File: config.mk
export PLATFORM = ihp-sg13g2
export DESIGN_NAME = fetch_sequencer
export DESIGN_NICKNAME = d
export VERILOG_FILES = /design/src/rtl/fetch_sequencer.sv
export SDC_FILE = /design/constraint.sdc
export NUM_CORES = 1
export LEC_CHECK = 0
export ABC_AREA = 1
export BUFFER_PORTS_ARGS = -buffer_cell sg13g2_buf_1
export CORE_MARGIN = 22
export CORE_UTILIZATION = 45
export DETAILED_ROUTE_END_ITERATION = 6
export PLACE_DENSITY_LB_ADDON = 0.15
export SYNTH_ARGS = -nofsm -noshare
export SYNTH_HDL_FRONTEND = slang
export SYNTH_SLANG_ARGS = --single-unit
export TNS_END_PERCENT = 30
File: constraint.sdc
create_clock -name clk -period 3 [get_ports clk]
set_input_delay 0.3 -clock clk [delete_from_list [all_inputs] [get_ports clk]]
set_output_delay 0.3 -clock clk [all_outputs]
set_load 0.05 [all_outputs]
File: src/rtl/fetch_sequencer.sv
// fetch_sequencer: phase counter, instruction register, program counter,
// halt latch and retired-instruction counter for the 8-phase accumulator CPU.
// The decoder strobes (sel, ld_ir, inc_pc, ld_pc, halt) are applied on the
// next rising edge. The memory address mux is purely combinational.
//
// Mode table:
//   state        | meaning
//   MODE_RUN     | phases advance on every enabled edge
//   MODE_HALTED  | all state frozen, left only through rst
module fetch_sequencer #(
  parameter int AWIDTH = 5,
  parameter int CWIDTH = 16
) (
  input  logic              clk,
  input  logic              rst,
  input  logic              enable,
  input  logic [AWIDTH+2:0] data_in,
  input  logic              sel,
  input  logic              ld_ir,
  input  logic              inc_pc,
  input  logic              ld_pc,
  input  logic              halt,
  output logic [2:0]        ph,
  output logic [2:0]        op,
  output logic [AWIDTH-1:0] ir_addr,
  output logic [AWIDTH-1:0] pc,
  output logic [AWIDTH-1:0] addr,
  output logic              halted,
  output logic [CWIDTH-1:0] instr_cnt
);

  localparam int IWIDTH = AWIDTH + 3;
  localparam logic [AWIDTH-1:0] PC_ONE  = AWIDTH'(1);
  localparam logic [CWIDTH-1:0] CNT_ONE = CWIDTH'(1);
  localparam logic [CWIDTH-1:0] CNT_MAX = {CWIDTH{1'b1}};

  typedef enum logic {
    MODE_RUN    = 1'b0,
    MODE_HALTED = 1'b1
  } mode_t;

  mode_t             mode_q, mode_d;
  logic [2:0]        ph_q, ph_d;
  logic [IWIDTH-1:0] ir_q, ir_d;
  logic [AWIDTH-1:0] pc_q, pc_d;
  logic [CWIDTH-1:0] cnt_q, cnt_d;

  // State register; reset clears everything immediately.
  always_ff @(posedge clk or posedge rst) begin
    if (rst) begin
      mode_q <= MODE_RUN;
      ph_q   <= 3'd0;
      ir_q   <= '0;
      pc_q   <= '0;
      cnt_q  <= '0;
    end else begin
      mode_q <= mode_d;
      ph_q   <= ph_d;
      ir_q   <= ir_d;
      pc_q   <= pc_d;
      cnt_q  <= cnt_d;
    end
  end

  // Next-state logic: halt wins over every other strobe on its edge, and
  // nothing moves on a stalled edge or once halted.
  always_comb begin
    mode_d = mode_q;
    ph_d   = ph_q;
    ir_d   = ir_q;
    pc_d   = pc_q;
    cnt_d  = cnt_q;
    case (mode_q)
      MODE_RUN: begin
        if (enable) begin
          if (halt) begin
            mode_d = MODE_HALTED;
          end else begin
            ph_d = ph_q + 3'd1;
            if (ld_ir) begin
              ir_d = data_in;
            end
            if (ld_pc) begin
              pc_d = ir_q[AWIDTH-1:0];
            end else if (inc_pc) begin
              pc_d = pc_q + PC_ONE;
            end
            // The 7 -> 0 wrap retires one instruction; the count saturates.
            if ((ph_q == 3'd7) && (cnt_q != CNT_MAX)) begin
              cnt_d = cnt_q + CNT_ONE;
            end
          end
        end
      end
      MODE_HALTED: begin
        mode_d = MODE_HALTED;
      end
      default: begin
        mode_d = MODE_HALTED;
      end
    endcase
  end

  // Output decode and the live address mux.
  always_comb begin
    ph        = ph_q;
    op        = ir_q[IWIDTH-1:AWIDTH];
    ir_addr   = ir_q[AWIDTH-1:0];
    pc        = pc_q;
    halted    = (mode_q == MODE_HALTED);
    instr_cnt = cnt_q;
    addr      = sel ? pc_q : ir_q[AWIDTH-1:0];
  end

endmodule

==> flow_metrics.tcl, run 1 <==
set metrics [dict create \
    crit_path_max_fanout 8 \
    cts_buffer_depth 2 \
    dr.pass1.iters 4 \
    root_buffer "buf_4" \
    hold_buffers 0 \
    fin_crit_ns 2.33 \
    fmax_mhz 430 \
    antenna_left 0 \
    vias 1346 \
    end_kind "flop" \
    core_area_um2 6480 \
    initial_utilization 0.467 \
    max-slew-margin-rel 0.848 \
    diodes 0 \
    fillers 379 \
    numCtsBuffers 9 \
    n_tap_cell 0 \
    final-setup-viol-count 0 \
    syn_avg_cell_area_um2 16.9 \
    status "completed" \
    ys_seq_elements 33 \
    num_rows 21 \
    drive_gt1_frac 0.0949 \
    synth.most_common_cell "dfrbpq_1" \
    cts_tree "built" \
    drt_iter0_markers 55 \
    hold_path.class "input port to flop" \
    area_growth_pct 18.9 \
    synth.area.top_cells "dfrbpq_1, mux2_1, nand2_1, nand3_1, nand2_2" \
    synth_top_area_share 0.534 \
    placed_cell_area_um2 3430 \
    grt_antenna_before_repair 0 \
    grt_pass1_vias 1421 \
    portBuffers 53 \
    tightest_slew_ns 0.381 \
    synth_comb_area_leader "simple AND/OR/NAND/NOR gates" \
    r2r_setup_slack_ns 0.67 \
    clock_sinks 33 \
    synth_xor_area_frac 0.0480 \
    clock_latency_ns 0.22 \
    cts-htree-levels 3 \
    finalHoldViolations 0 \
    fp.dieH_um 126 \
    critical_path_class "flop to flop" \
    finClkSkew_ns 0.00358 \
    dp_hpwl_um 4550 \
    die_area_um2 15900 \
    grt_max_degree 9 \
    grtUsageTotal 0.0538 \
    postSynthCellCount 179 \
    synth_top_cell_by_area "dfrbpq_1" \
    routed_wl_um 5770 \
    report.final.slew_viol_count 0 \
    syn_nets 195 \
    irDropWorstVdd_v 0.00225 \
    wl_per_cell_um 22.8 \
    drc 0 \
    rsz0062_at_grt "no" \
    synth-compound-area-share 0.0659 \
    netlist_area_um2 3030 \
    synth_warnings 1 \
    nNetsFinal 264 \
    critical_path_required_ns 3.10 \
    grt_pass1_wl_um 9100 \
    viasPerCell 5.32 \
    die_w_um 126 \
    yosysSeqAreaShare 0.534 \
    final_area_um2 3600 \
    period_share 0.775 \
    muxShareOfSynthArea 0.0659 \
    drv_fanout 0 \
    tns_ns 0 \
    place.gp.congestion 0.494 \
    cp.arrival_ns 2.43 \
    synth_commonest_cells "dfrbpq_1, nand2_1, inv_1, nand3_1, a21oi_1" \
    start_kind "flop" \
    grt-ovfl-total 0 \
    power.leakage_nw 192 \
    clkTransAtPathRegs_ns 0.04 \
    ys.flop_type "dfrbpq_1" \
    ios 54 \
    drv_cap 0 \
    cts-resized-gates 0 \
    yosysUniqueCellTypes 21 \
    synth_simple_gate_area_frac 0.234 \
    power_density_nw_per_um2 285 \
    cts_setup_buffers 0 \
]
-- report_power, final --
part	internal, mW	switching [mW]	total (mW)
clock	0.117	0.109	0.226
sequential	0.634	0.0169	0.650
combinational	0.0364	0.111	0.148
total	0.787	0.237	1.02
-- worst max-delay path, stage by stage, from the launching register on --
cell	delay, ns
dfrbpq_1	0.23
nand2_2	0.09
nor3_2	0.16
nand4_1	0.25
nor3_2	0.18
nand3_1	0.24
nor3_2	0.19
nand3_1	0.31
nand2_2	0.17
buf_1	0.25
nand2_1	0.09
nand2_1	0.04
-- worst paths after layout --
path                       cells after the start                  endpoint                      from
max                                           11  instr_cnt[2]$_DFFE_PP0P_  instr_cnt[0]$_DFFE_PP0P_
min                                            2       ir_q[0]$_DFFE_PP0P_                data_in[0]
max reg2reg                                   11  instr_cnt[2]$_DFFE_PP0P_  instr_cnt[0]$_DFFE_PP0P_
min reg2reg                                    1         ph[2]$_DFFE_PP0P_         ph[2]$_DFFE_PP0P_
max in group asynchronous                      5  instr_cnt[7]$_DFFE_PP0P_                       rst
min in group asynchronous                      2       ir_q[7]$_DFFE_PP0P_                       rst
-- cells by family after synthesis --
family,after synthesis
buf+inv,24
simple gates,80
flops,33
compound gates,21
xor+xnor,10
mux,11
-- final cells by class --
cell class	instances	area [µm²]	share of cell area
clock buffers	9	131	0.0363
clock inverters	7	38.1	0.0106
inverters	20	109	0.0303
multi-input cells	122	1250	0.348
flip-flops and latches	33	1620	0.449
repair buffers	62	450	0.125
-- layer usage --
layer / vias to the layer above / part of all wire / wire, µm / GRT usage
Metal1: 753 / - / - / -
Metal2: 574 / 0.54 / 3100 / 0.141
Metal3: 19 / 0.44 / 2520 / 0.0820
Metal4: 0 / 0.024 / 138 / 0
Metal5: - / 0 / 0 / 0
-- registers in the layout, indices dropped and copies added, names as in the netlist --
register   cells
ph             3
instr_cnt     16
pc             5
halted         1
ir_q           8
-- layout by cell type (no fill, tap or decap) --
master / netlist / routed
nor2b_1: 7 / 7
inv_1: 20 / 27
nand3_1: 19 / 19
a21o_1: 1 / 1
nor3_2: 3 / 3
buf_4: 0 / 9
nand2_1: 25 / 25
a22oi_1: 3 / 3
a21oi_1: 13 / 13
xor2_1: 4 / 4
nor3_1: 2 / 2
buf_1: 2 / 62
xnor2_1: 6 / 6
nand4_1: 1 / 1
dfrbpq_1: 33 / 33
nand2_2: 12 / 12
o21ai_1: 4 / 4
mux2_1: 11 / 11
nor2_1: 9 / 9
nand2b_1: 2 / 2
-- per-stage QoR --
step	hold WS (ns)	total power, mW	cells	util	setup slack [ns]
floorplan	0.402	0.765	179	-	1.11
global placement	0.277	0.806	237	0.529	0.899
detailed placement	0.285	0.807	237	0.529	0.696
CTS	0.254	1.03	253	0.555	0.682
global route	0.240	1.06	253	0.555	0.432
finish	0.264	1.02	253	0.555	0.674
Note: power is estimated with default switching activity, not from simulation.
==> run 2: changes to the inputs <==
- clock period: 3 -> 2.1 ns (I/O delays scaled with it)
==> run 2 against run 1 <==
Compared with the run above: critical path depth increased by 1; count of clock-buffer cells in the layout unchanged; cell area up 0.71%; setup slack worse by 0.45 ns; sequential share of layout area is 0.31 points lower; critical path type unchanged; critical endpoint is now instr_cnt[7]$_DFFE_PP0P_; largest power group unchanged; highest routed layer unchanged.
==> flow_metrics.tcl, run 2 (synthesis results as in run 1) <==
set metrics [dict create \
    drv_cap 0 \
    max-slew-margin-rel 0.878 \
    end_kind "flop" \
    tns_ns 0 \
    grt_max_degree 9 \
    report.final.slew_viol_count 0 \
    r2r_setup_slack_ns 0.22 \
    cts-htree-levels 3 \
    regArea_um2 1620 \
    multi_input_area_um2 1250 \
    final_core_util 0.559 \
    p_total_mw 1.46 \
    reg2reg_to "instr_cnt[7]$_DFFE_PP0P_" \
    hp-start "data_in[2]" \
    place.gp.congestion 0.506 \
    hold_depth 2 \
    start_kind "flop" \
    wl_per_cell_um 22.2 \
    grtUsageTotal 0.0537 \
    crit_chain "nand2_2, nor3_2, nand4_1, buf_2, nor3_2, nand3_1, nor3_2, nand3_1, buf_1, buf_1, nand3_1, nand2_1" \
    r2r_cells 12 \
    fillers 380 \
    diodes 0 \
    final_cell_mix "buf_1, dfrbpq_1, inv_1" \
    cts-resized-gates 0 \
    grt_pass1_wl_um 9200 \
    critical_path_required_ns 2.20 \
    dp_cells 239 \
    initial_utilization 0.467 \
    final_common_cell "buf_1" \
    cts_buffer_depth 2 \
    grt_antenna_before_repair 0 \
    crit_path_max_fanout 7 \
    die_w_um 126 \
    placed_cell_area_um2 3450 \
    cp_slowest_cell "dfrbpq_1" \
    drive_gt1_frac 0.102 \
    nNetsFinal 267 \
    dp_slack_ns 0.212 \
    cp_top_family "simple AND/OR/NAND/NOR gates" \
    die_area_um2 15900 \
    power.leakage_nw 189 \
    area_growth_pct 19.7 \
    ios 54 \
    fin_crit_ns 1.88 \
    slowest_delay_ns 0.23 \
    num_rows 21 \
    viasPerCell 5.15 \
    numCtsBuffers 9 \
    clock_sinks 33 \
    finalHoldViolations 0 \
    dr.pass1.iters 4 \
    drt_iter0_markers 74 \
    final-setup-viol-count 0 \
    reg2reg_from "instr_cnt[0]$_DFFE_PP0P_" \
    core_area_um2 6480 \
    grt-ovfl-total 0 \
    critPathBufInv 3 \
    root_buffer "buf_4" \
    antenna_left 0 \
    fp.dieH_um 126 \
    grt_pass1_vias 1471 \
    layout.cells.non_filler 256 \
    final_area_um2 3620 \
    status "completed" \
    critical_path_class "flop to flop" \
    fin_ws_ns 0.223 \
    period_share 0.894 \
    vias 1319 \
    holdPathEnd "ir_q[2]$_DFFE_PP0P_" \
    routed_wl_um 5680 \
    n_tap_cell 0 \
    holdWs_ns 0.173 \
    rsz0062_at_grt "no" \
    fmax_mhz 533 \
    cts_tree "built" \
    dp_hpwl_um 4520 \
    hold_path.class "input port to flop" \
    drc 0 \
    clkTransAtPathRegs_ns 0.04 \
    irDropWorstVdd_v 0.00191 \
    tightest_slew_ns 0.306 \
    drv_fanout 0 \
    cp.arrival_ns 1.98 \
    power_density_nw_per_um2 403 \
    clock_latency_ns 0.22 \
    finClkSkew_ns 0.00334 \
    portBuffers 53 \
    largest_reg_flops 16 \
]
==> run 2: per-layer routing <==
| metal | up-vias | GRT usage | wire (µm) |
|---|---|---|---|
| Metal1 | 760 | - | - |
| Metal2 | 551 | 0.134 | 3140 |
| Metal3 | 8 | 0.0865 | 2510 |
| Metal4 | 0 | 0 | 32 |
| Metal5 | - | 0 | 0 |
==> run 2: cell type report <==
class | count | area share
timing repair buffer | 65 | 0.131
inverter | 20 | 0.0300
clock inverter | 7 | 0.0105
clock buffer | 9 | 0.0361
sequential | 33 | 0.446
multi-input combinational | 122 | 0.346
==> run 2: what timing repair did <==
item / CTS / global route
endpoints found under the setup margin: 0 / 8
hold buffers: 0 / 0
setup buffers: 0 / 1
==> run 2: worst reg2reg max path, stage delays in order (launching register included) <==
cell	delay [ns]
dfrbpq_1	0.23
nand2_2	0.09
nor3_2	0.17
nand4_1	0.15
buf_2	0.11
nor3_2	0.13
nand3_1	0.14
nor3_2	0.17
nand3_1	0.15
buf_1	0.16
buf_1	0.16
nand3_1	0.06
nand2_1	0.05
==> run 2: how the worst max path moves through the flow <==
| stage | start | to | slack, ns | cells past startpoint |
|---|---|---|---|---|
| after floorplan | instr_cnt[0]$_DFFE_PP0P_ | instr_cnt[4]$_DFFE_PP0P_ | 0.21 | 11 |
| after global placement | instr_cnt[0]$_DFFE_PP0P_ | instr_cnt[10]$_DFFE_PP0P_ | 0.30 | 11 |
| after detailed placement | instr_cnt[0]$_DFFE_PP0P_ | instr_cnt[8]$_DFFE_PP0P_ | 0.21 | 11 |
| after CTS | instr_cnt[0]$_DFFE_PP0P_ | instr_cnt[7]$_DFFE_PP0P_ | 0.20 | 11 |
| after global routing | instr_cnt[0]$_DFFE_PP0P_ | instr_cnt[6]$_DFFE_PP0P_ | 0.04 | 12 |
| final | instr_cnt[0]$_DFFE_PP0P_ | instr_cnt[7]$_DFFE_PP0P_ | 0.22 | 12 |
==> run 2: power by group <==
group	switching, mW	internal (mW)
Combinational	0.160	0.0518
Sequential	0.0238	0.905
Clock	0.151	0.167
Total	0.335	1.12
==> run 3: changes to the inputs <==
- clock period: 2.1 -> 1.67 ns (I/O delays scaled with it)
==> run 3 against run 2 <==
Compared with the run above: sequential share of layout area fell by 0.51 points; combinational power rose by 25%; first-iteration DRC count down 36%; wire length is 0.16% higher; highest routed layer unchanged.
==> flow_metrics.tcl, run 3 (synthesis results as in run 1) <==
set metrics [dict create \
    hold_path.class "input port to flop" \
    area_growth_pct 21.6 \
    n_tap_cell 0 \
    power_density_nw_per_um2 500 \
    end_kind "flop" \
    routed_wl_um 5690 \
    clkTransAtPathRegs_ns 0.04 \
    num_rows 21 \
    hold_depth 2 \
    final_cell_mix "buf_1, dfrbpq_1, inv_1" \
    antenna_left 0 \
    ios 54 \
    layout.cells.non_filler 262 \
    p_total_mw 1.84 \
    crit_chain "nand2_2, nor3_2, nand4_1, buf_2, nor3_2, nand3_1, nor3_2, nand3_1, nand2_2, buf_2, nand2_1, nand2_1" \
    grtUsageTotal 0.0542 \
    clock_latency_ns 0.23 \
    hp-start "data_in[3]" \
    critical_path_class "flop to flop" \
    drive_gt1_frac 0.130 \
    report.final.slew_viol_count 0 \
    finClkSkew_ns 0.00784 \
    drc 0 \
    portBuffers 53 \
    regArea_um2 1620 \
    drv_cap 0 \
    initial_utilization 0.467 \
    nNetsFinal 273 \
    fmax_mhz 652 \
    r2r_setup_slack_ns 0.14 \
    crit_path_max_fanout 6 \
    path_common_cell "nor3_2" \
    multi_input_area_um2 1250 \
    cp_slowest_cell "dfrbpq_2" \
    cp.arrival_ns 1.64 \
    reg2reg_to "instr_cnt[2]$_DFFE_PP0P_" \
    grt_pass1_vias 1503 \
    power.leakage_nw 183 \
    status "completed" \
    clock_sinks 33 \
    die_w_um 126 \
    grt_antenna_before_repair 0 \
    cts_tree "built" \
    r2r_cells 12 \
    largest_reg_flops 16 \
    tightest_slew_ns 0.268 \
    place.gp.congestion 0.517 \
    cts-htree-levels 3 \
    irDropWorstVdd_v 0.00605 \
    slowest_delay_ns 0.21 \
    drt_iter0_markers 47 \
    reg2reg_from "instr_cnt[0]$_DFFE_PP0P_" \
    max-slew-margin-rel 0.893 \
    die_area_um2 15900 \
    root_buffer "buf_4" \
    final-setup-viol-count 0 \
    fin_crit_ns 1.53 \
    grt_max_degree 9 \
    core_area_um2 6480 \
    diodes 0 \
    wl_per_cell_um 21.7 \
    holdWs_ns 0.127 \
    grt-ovfl-total 0 \
    numCtsBuffers 9 \
    holdPathEnd "ir_q[3]$_DFFE_PP0P_" \
    dr.pass1.iters 4 \
    viasPerCell 5.19 \
    critical_path_required_ns 1.78 \
    final_common_cell "buf_1" \
    fillers 402 \
    start_kind "flop" \
    dp_hpwl_um 4620 \
    fp.dieH_um 126 \
    final_core_util 0.568 \
    vias 1360 \
    dp_cells 243 \
    grt_pass1_wl_um 9310 \
    cts_buffer_depth 2 \
    period_share 0.919 \
    drv_fanout 0 \
    finalHoldViolations 0 \
]
[run 3: changes by cell type in the layout (fill, tap and decap cells not counted)]
cell	before	now
buf_1	63	65
buf_2	2	6
dfrbpq_1	33	29
dfrbpq_2	0	4
[run 3: final cells by class]
cell class                      count  area share
Clock buffer                        9      0.0355
Clock inverter                      7      0.0103
Inverter                           20      0.0296
Multi-Input combinational cell    122       0.341
Sequential cell                    33       0.441
Timing Repair Buffer               71       0.143
[run 3: critical path: cells and delay by family (launching register included)]
| family | cells | cell delay, ns |
|---|---|---|
| AND/OR/NAND/NOR | 10 | 0.95 |
| buffers and inverters | 2 | 0.26 |
| flip-flops | 1 | 0.21 |
[run 3: layer usage]
metal   routed length (µm)  global-route usage  vias to the layer above
Metal1                   -                   -                      774
Metal4                  55                   0                        0
Metal3                2540              0.0824                       14
Metal5                   0                   0                        -
Metal2                3100               0.142                      572
[run 3: what timing repair did]
item | CTS | global route
gates resized for setup | 0 | 1
setup buffers | 0 | 3
setup endpoints to repair | 0 | 14
hold buffers | 0 | 0
[run 3: worst max-delay path by stage]
stage	from	endpoint	slack, ns	cells past startpoint
detailed placement	instr_cnt[0]$_DFFE_PP0P_	instr_cnt[1]$_DFFE_PP0P_	0.03	11
finish	instr_cnt[0]$_DFFE_PP0P_	instr_cnt[2]$_DFFE_PP0P_	0.14	12
CTS	instr_cnt[0]$_DFFE_PP0P_	instr_cnt[1]$_DFFE_PP0P_	0.02	11
global route	instr_cnt[0]$_DFFE_PP0P_	instr_cnt[0]$_DFFE_PP0P_	-0.03	12
floorplan	instr_cnt[1]$_DFFE_PP0P_	instr_cnt[4]$_DFFE_PP0P_	-0.11	11
global placement	instr_cnt[0]$_DFFE_PP0P_	instr_cnt[0]$_DFFE_PP0P_	0.16	11
[run 3: per-stage QoR]
stage / setup TNS, ns / setup WS, ns / area [µm²]
6_report: 0 / 0.135 / 3680
5_1_grt: -0.231 / -0.0316 / 3680
4_1_cts: 0 / 0.0201 / 3650
3_5_place_dp: 0 / 0.0342 / 3490
3_3_place_gp: 0 / 0.165 / 3490
2_1_floorplan: -1.14 / -0.109 / 3030
[run 3: power breakdown]
| part | switching, mW | internal [mW] | total (mW) |
|---|---|---|---|
| Combinational | 0.199 | 0.0653 | 0.264 |
| Sequential | 0.0294 | 1.14 | 1.17 |
| Clock | 0.198 | 0.210 | 0.407 |
| Total | 0.426 | 1.41 | 1.84 |
